<file path="config.mk">
export PLATFORM = ihp-sg13g2
export DESIGN_NAME = crc_engine
export DESIGN_NICKNAME = d
export VERILOG_FILES = /design/src/rtl/crc_engine.sv
export SDC_FILE = /design/constraint.sdc
export NUM_CORES = 1
export LEC_CHECK = 0
export ABC_AREA = 0
export BUFFER_PORTS_ARGS = -buffer_cell sg13g2_buf_2
export CAP_MARGIN = 10
export CORE_MARGIN = 20
export CORE_UTILIZATION = 59
export DETAILED_ROUTE_END_ITERATION = 7
export PLACE_DENSITY = 0.93
export SLEW_MARGIN = 10
export SYNTH_ARGS = -nofsm -noshare
export SYNTH_HDL_FRONTEND = slang
export SYNTH_SLANG_ARGS = --single-unit
</file>
<file path="constraint.sdc">
create_clock -name clk -period 2.8 [get_ports clk]
set_clock_uncertainty 0.1 [all_clocks]
set_input_delay 0.28 -clock clk [delete_from_list [all_inputs] [get_ports clk]]
set_output_delay 0.28 -clock clk [all_outputs]
set_load 0.1 [all_outputs]
</file>
<file path="src/rtl/crc_engine.sv">
// Parametrised MSB-first Galois CRC generator/checker, DW bits per shift, framed by shift/last.
// Optional residue check of the final CRC is enabled by defining CRC_CHECK_EN.
module crc_engine #(
  parameter int unsigned      WIDTH   = 8,
  parameter logic [WIDTH-1:0] POLY    = WIDTH'(7),
  parameter logic [WIDTH-1:0] INIT    = '0,
  parameter int unsigned      DW      = 1,
  parameter logic [WIDTH-1:0] RESIDUE = '0
) (
  input  logic             clk,
  input  logic             rst_n,
  input  logic             clr,
  input  logic             shift,
  input  logic [DW-1:0]    in,
  input  logic             last,
  output logic [WIDTH-1:0] crc,
  output logic             busy,
  output logic             done,
  output logic             crc_ok,
  output logic [15:0]      bit_cnt
);

  localparam int unsigned CW  = 16;
  localparam int unsigned CSW = CW + 1;

  typedef enum logic [1:0] {IDLE, RUN, DONE} state_t;

  state_t           state_q, state_d;
  logic [WIDTH-1:0] crc_q, crc_d;
  logic [CW-1:0]    cnt_q, cnt_d;
  logic             busy_q, done_q, done_d, ok_q, ok_d;
  logic [WIDTH-1:0] seed_c, next_crc_c;
  logic [CSW-1:0]   cnt_sum_c;

  // DW unrolled LFSR steps, in[DW-1] consumed first
  function automatic logic [WIDTH-1:0] crc_step(input logic [WIDTH-1:0] seed,
                                                input logic [DW-1:0] data);
    logic [WIDTH-1:0] c;
    logic             fb;
    c = seed;
    for (int i = int'(DW) - 1; i >= 0; i--) begin
      fb = c[WIDTH-1] ^ data[i];
      c  = {c[WIDTH-2:0], 1'b0} ^ (fb ? POLY : '0);
    end
    return c;
  endfunction

  // A new frame (from IDLE or DONE) always restarts from INIT
  assign seed_c     = (state_q == RUN) ? crc_q : INIT;
  assign next_crc_c = crc_step(seed_c, in);
  assign cnt_sum_c  = {1'b0, cnt_q} + CSW'(DW);

  always_comb begin
    state_d = state_q;
    crc_d   = crc_q;
    cnt_d   = cnt_q;
    done_d  = 1'b0;
    ok_d    = 1'b0;
    if (clr) begin
      state_d = IDLE;
      crc_d   = INIT;
      cnt_d   = '0;
    end else if (shift) begin
      crc_d = next_crc_c;
      if (state_q == RUN) begin
        cnt_d = cnt_sum_c[CSW-1] ? {CW{1'b1}} : cnt_sum_c[CW-1:0];
      end else begin
        cnt_d = CW'(DW);
      end
      if (last) begin
        state_d = DONE;
        done_d  = 1'b1;
`ifdef CRC_CHECK_EN
        ok_d    = (next_crc_c == RESIDUE);
`else
        ok_d    = 1'b0;
`endif
      end else begin
        state_d = RUN;
      end
    end else if (state_q == DONE) begin
      state_d = IDLE;
    end
  end

  always_ff @(posedge clk or negedge rst_n) begin
    if (!rst_n) begin
      state_q <= IDLE;
      crc_q   <= INIT;
      cnt_q   <= '0;
      busy_q  <= 1'b0;
      done_q  <= 1'b0;
      ok_q    <= 1'b0;
    end else begin
      state_q <= state_d;
      crc_q   <= crc_d;
      cnt_q   <= cnt_d;
      busy_q  <= (state_d == RUN);
      done_q  <= done_d;
      ok_q    <= ok_d;
    end
  end

  assign crc     = crc_q;
  assign busy    = busy_q;
  assign done    = done_q;
  assign crc_ok  = ok_q;
  assign bit_cnt = cnt_q;

endmodule

</file>
After elaboration in Yosys (flattened, before gate mapping)
Index checks and enable logic that the tools add are counted.

Add/subtract/negate cells: 1. Eq/ne operators: 3. Multiplexer cells: 15. Bitwise gates (word level): 2. Reduce and logical (&&, ||, !) cells: 1.

Operators with widths (number): $mux W16 (4); $mux W8 (3); $add A16 B1 Y17 const B (1); $mux W2 (4); $xor A8 B3 Y8 (1); $eq A2 B1 Y1 const B (2); $mux W1 (3); $mux W3 (1); $eq A2 B2 Y1 const B (1); $reduce_bool A2 Y1 (1); $xor A1 B1 Y1 (1).

Register bits: 28. Input port bits: 6. Logic and storage cells: 27.

Logic depth before layout (Yosys ltp)
Gate-level depths: netlist (run 1).

Depth after elaboration: 7. Depth in mapped cells: 6. Gate-level depth less buffers: 4.

Worst setup path before layout (run 1)
No wires, ideal clock.

Kind: reg-to-reg. From: register cnt_q[0], in the netlist bit_cnt[0]. To: register cnt_q[13], in the netlist bit_cnt[13]. Arrival: 1.445 ns. Data required time: 2.561 ns. Path slack: 1.115 ns. Cell stages (with the launch flop): 5. Buffers on the path: 0. Clock period less this slack: 1.685 ns. Path through: dfrbpq_1 nand4_1 nor4_2 nand4_1 a221oi_1.

Word-level cells in the longest chain between the ends: 5.

RTL lines: start, declared (line 30) `logic [CW-1:0] cnt_q, cnt_d;`; start signal, assigned (line 97) `cnt_q <= cnt_d;`; $add A16 B1 Y17 (line 51) `assign cnt_sum_c = {1'b0, cnt_q} + CSW'(DW);`; $mux W16 (line 66) `cnt_d = cnt_sum_c[CSW-1] ? {CW{1'b1}} : cnt_sum_c[CW-1:0];`; $mux W16 (line 65) `if (state_q == RUN) begin`; $mux W16 (line 63) `end else if (shift) begin`; $mux W16 (line 59) `if (clr) begin`.

No other way between the ends. The select of a mux whose other input is x is not followed. A chain may end at the register's enable or synchronous reset.

Final worst setup path (run 1)
From: register cnt_q[1], in the netlist bit_cnt[1]. To: register cnt_q[2], in the netlist bit_cnt[2].

Same word-level chain as after synthesis.

==> results of run 1 <==
worst paths after layout:
path | from | to | slack (ns) | cells past startpoint
min in group asynchronous | rst_n | crc[2] | 0.21 | 1
worst max-delay path | bit_cnt[1] | bit_cnt[2] | 1.20 | 4
worst min-delay path | last | done | 0.12 | 2
worst max register to register | bit_cnt[1] | bit_cnt[2] | 1.20 | 4
max in group asynchronous | rst_n | bit_cnt[6] | 1.88 | 3
worst min register to register | crc[4] | crc[5] | 0.23 | 2
stage by stage:
step           util (%)  hold slack, ns
2_1_floorplan         -          0.2066
4_1_cts           70.96          0.1140
3_5_place_dp      69.93          0.2094
6_report          70.96          0.1174
5_1_grt           70.96         0.09798
3_3_place_gp      69.93          0.1996
synthesized netlist by cell type (4+ instances only):
cell type   n
xnor2_1     4
inv_1      14
nand3b_1    4
buf_1       7
a21oi_1     9
nor3_1      8
nand3_1    14
a22oi_1     6
nand4_1    11
dfrbpq_1   28
o21ai_1     5
a221oi_1    4
nand2b_1    8
nand2_1    13
nor2_1     11
where the power goes:
part	switching [uW]	internal [uW]
combinational	67.2	20.9
clock	78.8	36.0
sequential	9.57	550
total	156	607
worst register-to-register path, stage delays in order (launching register included):
cell and delay (ns):
dfrbpq_1 0.28, nand4_1 0.37, nor3_1 0.25, nand3_1 0.37, nand2_1 0.10
cells by family after synthesis:
group	Yosys count
flops	28
mux	2
simple gates	89
xor+xnor	4
compound gates	26
other cells	1
buf+inv	22
layer usage:
metal	wire (microns)	up-vias
Metal5	7	-
Metal4	329	2
Metal3	2316	70
Metal2	3120	692
Metal1	-	712
sequential cells by signal (all words and copies together) (netlist names):
name / count
bit_cnt: 16
crc: 8
state_q: 2
busy: 1
done: 1
cell type report:
cell class,instances,area [sq um]
inverter,14,76.20
timing repair buffer,43,368.3
sequential,28,1372
tie,1,7.258
fill,219,1272
multi-input combinational,121,1239
clock buffer,5,45.36
==> results.ini, run 1 <==
[outcome]
status=complete, no violations

[sta]
min_period_ns=1.600
maxSlewHeadroom_pct=84.50
finalWorstSetupSlack_ns=1.200
slew_viol_final=0
rsz0062_at_grt=no
fin_crit_sh_pct=57.14
final-hold-violation-count=0
setup_viol=0
max_freq_mhz=625.1
tns_ns=0
drv_fanout=0
tightest_slew_ns=0.3885

[final_layout]
final_cell_mix=36 x buf_2, 28 x dfrbpq_1, 14 x nand3_1, 14 x inv_1, 13 x nand2_1
stdcell_area_sq_mm=0.003108
drive_above_1_share_pct=19.34
layout_commonest_cell=buf_2
final_nets=220
diodes=0
syn_to_final_growth_pct=12.85
final_cells=212

[logic_synthesis]
syn-num-nets=178
synth_top_area_share_pct=49.81
post-synth-top-area-cell=dfrbpq_1
synth_comb_area_leader=simple AND/OR/NAND/NOR gates
synthXorXnorAreaFrac_pct=2.108
synthCells=172
synthMuxAreaShare_pct=1.318
synth_area_leaders=dfrbpq_1 50%, nand3_1 4.6%, nand4_1 4.3%, nand2_1 3.4%, a21oi_1 3.0%
synth_area_per_cell_sq_um=16.01
syn_area_sq_mm=0.002754
synth-seq-area-share_pct=49.81
ys_ff_latch=28
yosys_warnings=1
synth_compound_area_share_pct=10.01
ys_types=30
synthFlopType=dfrbpq_1
synthSimpleGateAreaFrac_pct=31.56

[detailed_routing]
wirelength_microns=5773
drtPass1Iterations=4
vias=1476
wl_per_cell_microns=27.23
drtAntennaViolNets=0
drtIter0Drc=79
avgViaCountPerCell=6.962
drc=0

[critical_path]
cp_data_arrival_time_ns=1.58
crit_slowest_cell=nand4_1
path_delay_family=simple AND/OR/NAND/NOR gates
cp_max_fo=8
cp_num_buf_inv=0
slowest_delay_ns=0.37
path_class=register to register
critPathRequiredTime_ns=2.78
cp-start-kind=register
end_kind=register
path_cells=nand4_1 -> nor3_1 -> nand3_1 -> nand2_1

[placed_design]
io_buffers=31
place_hpwl_microns=4564
place.gp.congestion=0.5175
dp_cells=207
place_ws_ns=1.228
place_area_sq_mm=0.003063

[clock_tree]
cts-root-buf=buf_2
cts_setup_buffers=0
ctsResizeCount=0
htreeDepth=2
numCtsBuffers=5
ctsHoldBuffers=0
clkLatencyLatePin_ns=0.22
cts_tree=built
cts_buffer_depth=2
path_clk_slew_ns=0.08
clock-sinks=28

[power_and_ir_drop]
p_leak_uw=0.09297
p_per_area_mw_per_mm2=245.3
finalPower_uw=762.4
irDropWorstVdd_mv=2.302

[global_routing]
gr-total-overflow=0
grt_use_metal3_pct=9.358
grt_busiest_layer=Metal2
metal2_usage_pct=19.58
grt.total_usage_pct=6.975
gr-usage-metal4_pct=0.4045
grt_pass1_vias=1413
grt_pass1_wl_microns=9237
grt_max_degree=9
antenna_found_initial=0

[die]
dieArea_sq_mm=0.01173
start_util_pct=62.88
rows=17
boundaryPins=33
die_h_microns=108.3
nWellTaps=0
die_w_microns=108.3
core-area_sq_mm=0.004380

[hold_path]
holdCritPathClass=input port to register

[job]
maxCapViolations=0

No activity file was read; power rests on OpenSTA's default activity.
==> run 2: changes to the inputs <==
--- a/config.mk
+++ b/config.mk
@@ -9,9 +9,9 @@
 export BUFFER_PORTS_ARGS = -buffer_cell sg13g2_buf_2
 export CAP_MARGIN = 10
 export CORE_MARGIN = 20
-export CORE_UTILIZATION = 59
+export CORE_UTILIZATION = 55
 export DETAILED_ROUTE_END_ITERATION = 7
-export PLACE_DENSITY = 0.93
+export PLACE_DENSITY = 0.88
 export SLEW_MARGIN = 10
 export SYNTH_ARGS = -nofsm -noshare
 export SYNTH_HDL_FRONTEND = slang
==> constraint.sdc (replaced) <==
create_clock -name clk -period 1.7 [get_ports clk]
set_clock_uncertainty 0.1 [all_clocks]
set_input_delay 0.17 -clock clk [delete_from_list [all_inputs] [get_ports clk]]
set_output_delay 0.17 -clock clk [all_outputs]
set_load 0.1 [all_outputs]
==> run 2 against run 1 <==
Wire length down 0.33%. Hold slack worse by 0.094 ns. Clock power up 110%. Critical path type unchanged. Total power up 73%. Final area up 1.8%. Largest cell class unchanged.
==> results.ini, run 2 (synthesis results as in run 1) <==
[outcome]
status=complete, no violations

[detailed_routing]
wl_metal2_microns=3116
avgViaCountPerCell=6.602
vias=1426
wirelength_microns=5754
metal4_length_microns=336
drtAntennaViolNets=0
drtPass1Iterations=4
drc=0
wl_per_cell_microns=26.64
metal3WireLength_microns=2286
drtIter0Drc=110

[clock_tree]
clock-sinks=28
clkLatencyLatePin_ns=0.20
cts_tree=built
numCtsBuffers=5
cts_buffer_depth=2
cts-root-buf=buf_4
ctsResizeCount=0
cts_setup_buffers=0
ctsHoldBuffers=0
htreeDepth=2
path_clk_slew_ns=0.05

[die]
die_w_microns=110.8
dieArea_sq_mm=0.01227
start_util_pct=57.37
nWellTaps=0
core-area_sq_mm=0.004801
boundaryPins=33
die_h_microns=110.8
rows=18

[critical_path]
critPathRequiredTime_ns=1.66
reg2reg_from=bit_cnt[8]
end_kind=register
worstRegToRegCells=4
path_class=register to register
cp_max_fo=7
timing.rr.end=bit_cnt[13]
cp_data_arrival_time_ns=1.38
cp-start-kind=register
rrSetupSlack_ns=0.28

[sta]
tightest_slew_ns=0.3197
drv_fanout=0
setup_viol=0
fin_crit_sh_pct=83.70
slew_viol_final=0
maxSlewHeadroom_pct=87.25
tns_ns=0
min_period_ns=1.423
final-hold-violation-count=0
max_freq_mhz=702.8
rsz0062_at_grt=no

[global_routing]
grt_max_degree=9
grt_busiest_layer=Metal2
gr-usage-metal4_pct=0.3953
grt_pass1_vias=1432
grt_pass1_wl_microns=9021
antenna_found_initial=0
grt.total_usage_pct=6.619
gr-total-overflow=0
metal2_usage_pct=18.89
grt_use_metal3_pct=8.651

[power_and_ir_drop]
internal-power_uw=1056
switchingPower_uw=262.5
switching_share_pct=19.90
power_frac_seq_pct=70.3
p_per_area_mw_per_mm2=416.9
combPwrFrac_pct=11.4
p_leak_uw=0.1171
irDropWorstVdd_mv=4.519
power.share.clock_pct=18.4

[final_layout]
final_cell_mix=31 x buf_2, 28 x dfrbpq_1, 16 x buf_1
largest_reg_flops=16
drive_above_1_share_pct=18.98
final_nets=224
diodes=0
layout_commonest_cell=buf_2
fin_util_pct=65.91
syn_to_final_growth_pct=14.89

[hold_path]
worstHoldStart=clr
hold_depth=2
holdPathEnd=bit_cnt[0]
holdCritPathClass=input port to register

[placed_design]
place_hpwl_microns=4517
place.gp.congestion=0.5096
io_buffers=31

[job]
maxCapViolations=0

-- run 2: cell types whose count changed in the layout (fill, tap and decap cells not counted), sizes merged --
cell  change
buf       +4
-- run 2: cell type report --
type | instances | area, sq um
fill | 244 | 1637
timing repair buffer | 47 | 397.4
multi-input combinational | 121 | 1239
tie | 1 | 7.258
clock buffer | 5 | 72.58
sequential | 28 | 1372
inverter | 14 | 76.20
-- run 2: power by group through the flow --
stage | logic, uW | registers (uW) | clock network, uW
floorplan | 43.8 | 999 | 0
global placement | 145 | 937 | 0
detailed placement | 150 | 939 | 0
CTS | 151 | 926 | 249
global route | 160 | 927 | 270
finish | 150 | 927 | 242
-- run 2: worst max-delay path, cell delays in order (launching register included) --
cell      delay (ns)
dfrbpq_1        0.25
nand4_1         0.32
nor4_2          0.28
nand4_1         0.16
a221oi_1        0.16
-- run 2: metrics by stage --
stage          instances  hold WS (ns)  instance area [sq um]  total power [uW]  setup slack (ns)
5_1_grt              216       0.01824                   3164              1357            0.1561
2_1_floorplan        172        0.1641                   2754              1043           0.01545
3_5_place_dp         211        0.2095                   3092              1089            0.3119
3_3_place_gp         211        0.2027                   3092              1081            0.3727
4_1_cts              216       0.01499                   3164              1327            0.2925
6_report             216       0.02313                   3164              1319            0.2770
-- run 2: worst max path at each step --
stage | start | slack (ns) | end
6_report | bit_cnt[8] | 0.28 | bit_cnt[13]
4_1_cts | bit_cnt[8] | 0.29 | bit_cnt[13]
3_5_place_dp | bit_cnt[8] | 0.31 | bit_cnt[13]
3_3_place_gp | bit_cnt[8] | 0.37 | bit_cnt[13]
5_1_grt | bit_cnt[8] | 0.16 | bit_cnt[13]
2_1_floorplan | bit_cnt[0] | 0.02 | bit_cnt[13]
-- run 2: routing by layer --
metal,vias up,share of wire [%]
Metal1,722,-
Metal4,2,5.8
Metal3,55,40
Metal5,-,0.26
Metal2,647,54
==> run 3: changes to the inputs <==
--- a/config.mk
+++ b/config.mk
@@ -5,13 +5,13 @@
 export SDC_FILE = /design/constraint.sdc
 export NUM_CORES = 1
 export LEC_CHECK = 0
-export ABC_AREA = 0
+export ABC_AREA = 1
 export BUFFER_PORTS_ARGS = -buffer_cell sg13g2_buf_2
 export CAP_MARGIN = 10
 export CORE_MARGIN = 20
-export CORE_UTILIZATION = 55
+export CORE_UTILIZATION = 54
 export DETAILED_ROUTE_END_ITERATION = 7
-export PLACE_DENSITY = 0.88
+export PLACE_DENSITY = 0.87
 export SLEW_MARGIN = 10
 export SYNTH_ARGS = -nofsm -noshare
 export SYNTH_HDL_FRONTEND = slang
==> constraint.sdc (replaced) <==
create_clock -name clk -period 1.35 [get_ports clk]
set_clock_uncertainty 0.1 [all_clocks]
set_input_delay 0.135 -clock clk [delete_from_list [all_inputs] [get_ports clk]]
set_output_delay 0.135 -clock clk [all_outputs]
set_load 0.1 [all_outputs]
==> run 3 against run 2 <==
The run now ends with negative setup slack unresolved. Global-route usage shrank 0.72 points. Critical path depth grew 7. First-iteration DRC count shrank 16%. Register-to-register slack lost 0.47 ns. Final area grew 4.0%. Largest cell class unchanged. Highest routed layer is now Metal4.
==> results.ini, run 3 <==
[outcome]
status=finished, violations left
violations=negative setup slack

[detailed_routing]
drc=0
drtAntennaViolNets=0
vias=1321
wl_per_cell_microns=21.54
drtPass1Iterations=4
wirelength_microns=5235
drtIter0Drc=92
avgViaCountPerCell=5.436

[power_and_ir_drop]
power.share.clock_pct=20.9
p_per_area_mw_per_mm2=492.8
power_frac_seq_pct=70.7
internal-power_uw=1334
irDropWorstVdd_mv=8.603
switchingPower_uw=287.4
combPwrFrac_pct=8.4
p_leak_uw=0.09329
switching_share_pct=17.73

[hold_path]
holdPathEnd=state_q[0]
hold_depth=3
worstHoldStart=shift
holdCritPathClass=input port to register

[placed_design]
place_area_sq_mm=0.003055
io_buffers=31
place.gp.congestion=0.5065
place_hpwl_microns=4019

[sta]
fin_crit_sh_pct=114.1
max_freq_mhz=649.2
tightest_slew_ns=0.2299
final-hold-violation-count=0
finalWorstSetupSlack_ns=-0.1903
min_period_ns=1.540
setup_viol=16
rsz0062_at_grt=yes
maxSlewHeadroom_pct=90.83
drv_fanout=0
tns_ns=-2.725
slew_viol_final=0

[final_layout]
stdcell_area_sq_mm=0.003290
largest_reg_flops=16
diodes=0
syn_to_final_growth_pct=25.03
drive_above_1_share_pct=27.16
multi_input_area_sq_mm=0.001163
final_cell_mix=56 x nand2_1, 31 x buf_2, 29 x buf_1
final_nets=248
fillers=205
seq_area_sq_mm=0.001381
layout_commonest_cell=nand2_1

[critical_path]
cp_data_arrival_time_ns=1.53
end_kind=register
path_cells=inv_2 -> nor3_2 -> nand4_1 -> nor3_2 -> nand4_1 -> nor3_2 -> nand3_1 -> buf_4 -> nand2_1 -> nand2_1 -> nand2_1
path_class=register to register
reg2reg_from=bit_cnt[3]
timing.rr.end=bit_cnt[9]
rrSetupSlack_ns=-0.19
cp_max_fo=7
critPathRequiredTime_ns=1.34
worstRegToRegCells=11
cp-start-kind=register
slowest_delay_ns=0.20
crit_slowest_cell=dfrbpq_2

[clock_tree]
cts_buffer_depth=2
path_clk_slew_ns=0.05
clkLatencyLatePin_ns=0.20
htreeDepth=2
cts-root-buf=buf_4
cts_tree=built
clock-sinks=28
numCtsBuffers=5

[die]
dieArea_sq_mm=0.01206
nWellTaps=0
rows=17
core-area_sq_mm=0.004473
die_h_microns=109.8
boundaryPins=33
die_w_microns=109.8
start_util_pct=58.82

[global_routing]
gr-usage-metal4_pct=0.1975
grt_pass1_wl_microns=7848
grt.total_usage_pct=5.896
antenna_found_initial=0
grt_max_degree=9
grt_use_metal3_pct=7.651
grt_pass1_vias=1265
grt_busiest_layer=Metal2
gr-total-overflow=0
metal2_usage_pct=17.02

[logic_synthesis]
ys_types=24
syn_area_sq_mm=0.002631
yosys_warnings=1
ys_ff_latch=28
synth_top_area_share_pct=52.14
yosys-top-cells-count=71 x nand2_1, 28 x dfrbpq_1, 20 x inv_1
synthCells=179
synth_area_leaders=dfrbpq_1 52%, nand2_1 20%, xnor2_1 6.1%, inv_1 4.1%, o21ai_1 4.1%
post-synth-top-count-cell=nand2_1
synth_area_per_cell_sq_um=14.70
synth-seq-area-share_pct=52.14
syn-num-nets=185
post-synth-top-area-cell=dfrbpq_1
synthFlopType=dfrbpq_1

[job]
maxCapViolations=0

-- run 3: cell count changes after synthesis, moves of 5 or more --
cell,previous run,this run
nand2_1,13,71
nand3_1,14,2
nand4_1,11,2
a21oi_1,9,1
nor3_1,8,1
o21ai_1,5,12
xnor2_1,4,11
inv_1,14,20
a22oi_1,6,1
nand2b_1,8,3
-- run 3: kinds of logic (layout without fill, tap and decap cells) --
kind of cell	Yosys count	in the layout	synth area share, %
AO/OA/AOI/OAI	14	14	4.895
XOR/XNOR	13	13	7.173
buffers and inverters	25	89	5.862
flip-flops	28	28	52.14
other	1	1	0.2759
AND/OR/NAND/NOR	98	98	29.66
-- run 3: per-layer routing --
| metal | vias up | wire length [microns] |
|---|---|---|
| Metal3 | 49 | 1975 |
| Metal2 | 580 | 3016 |
| Metal1 | 692 | - |
| Metal4 | 0 | 243 |
| Metal5 | - | 0 |
-- run 3: worst max-delay path, delay by kind of cell (launching register included) --
| family | cells | cell delay (ns) |
|---|---|---|
| buffers and inverters | 2 | 0.17 |
| flip-flops | 1 | 0.20 |
| AND/OR/NAND/NOR | 9 | 0.96 |
-- run 3: power by group through the flow --
stage,combinational [uW],clock [uW],sequential (uW)
floorplan,38.3,0,1210
global placement,130,0,1160
detailed placement,133,0,1160
CTS,137,349,1140
global route,146,376,1140
finish,137,339,1150
-- run 3: worst max-delay path by stage --
stage	start	endpoint	slack, ns	depth (start not counted)
4_1_cts	bit_cnt[3]	bit_cnt[5]	-0.14	11
3_3_place_gp	bit_cnt[0]	bit_cnt[2]	-0.03	11
6_report	bit_cnt[3]	bit_cnt[9]	-0.19	11
5_1_grt	bit_cnt[3]	bit_cnt[1]	-0.29	11
2_1_floorplan	bit_cnt[0]	bit_cnt[6]	-0.64	11
3_5_place_dp	bit_cnt[3]	bit_cnt[5]	-0.15	11
-- run 3: cell type report --
class | count | share of cell area (%)
flip-flops and latches | 28 | 41.97
multi-input cells | 125 | 35.36
repair buffers | 61 | 16.16
inverters | 20 | 3.420
clock buffers | 8 | 2.868
tie cells | 1 | 0.2206
-- run 3: stage by stage --
stage	power, uW	hold WS [ns]	instances	util [%]	worst slack [ns]
after CTS	1630	0.04258	241	72.41	-0.1446
after floorplan	1253	0.09833	179	-	-0.6450
after global routing	1666	0.04490	243	73.55	-0.2879
final	1621	0.04993	243	73.55	-0.1903
after detailed placement	1294	0.1914	229	68.32	-0.1484
after global placement	1290	0.1875	229	68.32	-0.03244
-- run 3: what timing repair did --
item                       in CTS  in global routing
hold buffers                    2                  0
hold endpoints to repair        2                  0
setup endpoints to repair      16                 16
pin swaps                       1                  1
resized for setup              12                  7
setup buffers                   3                  2
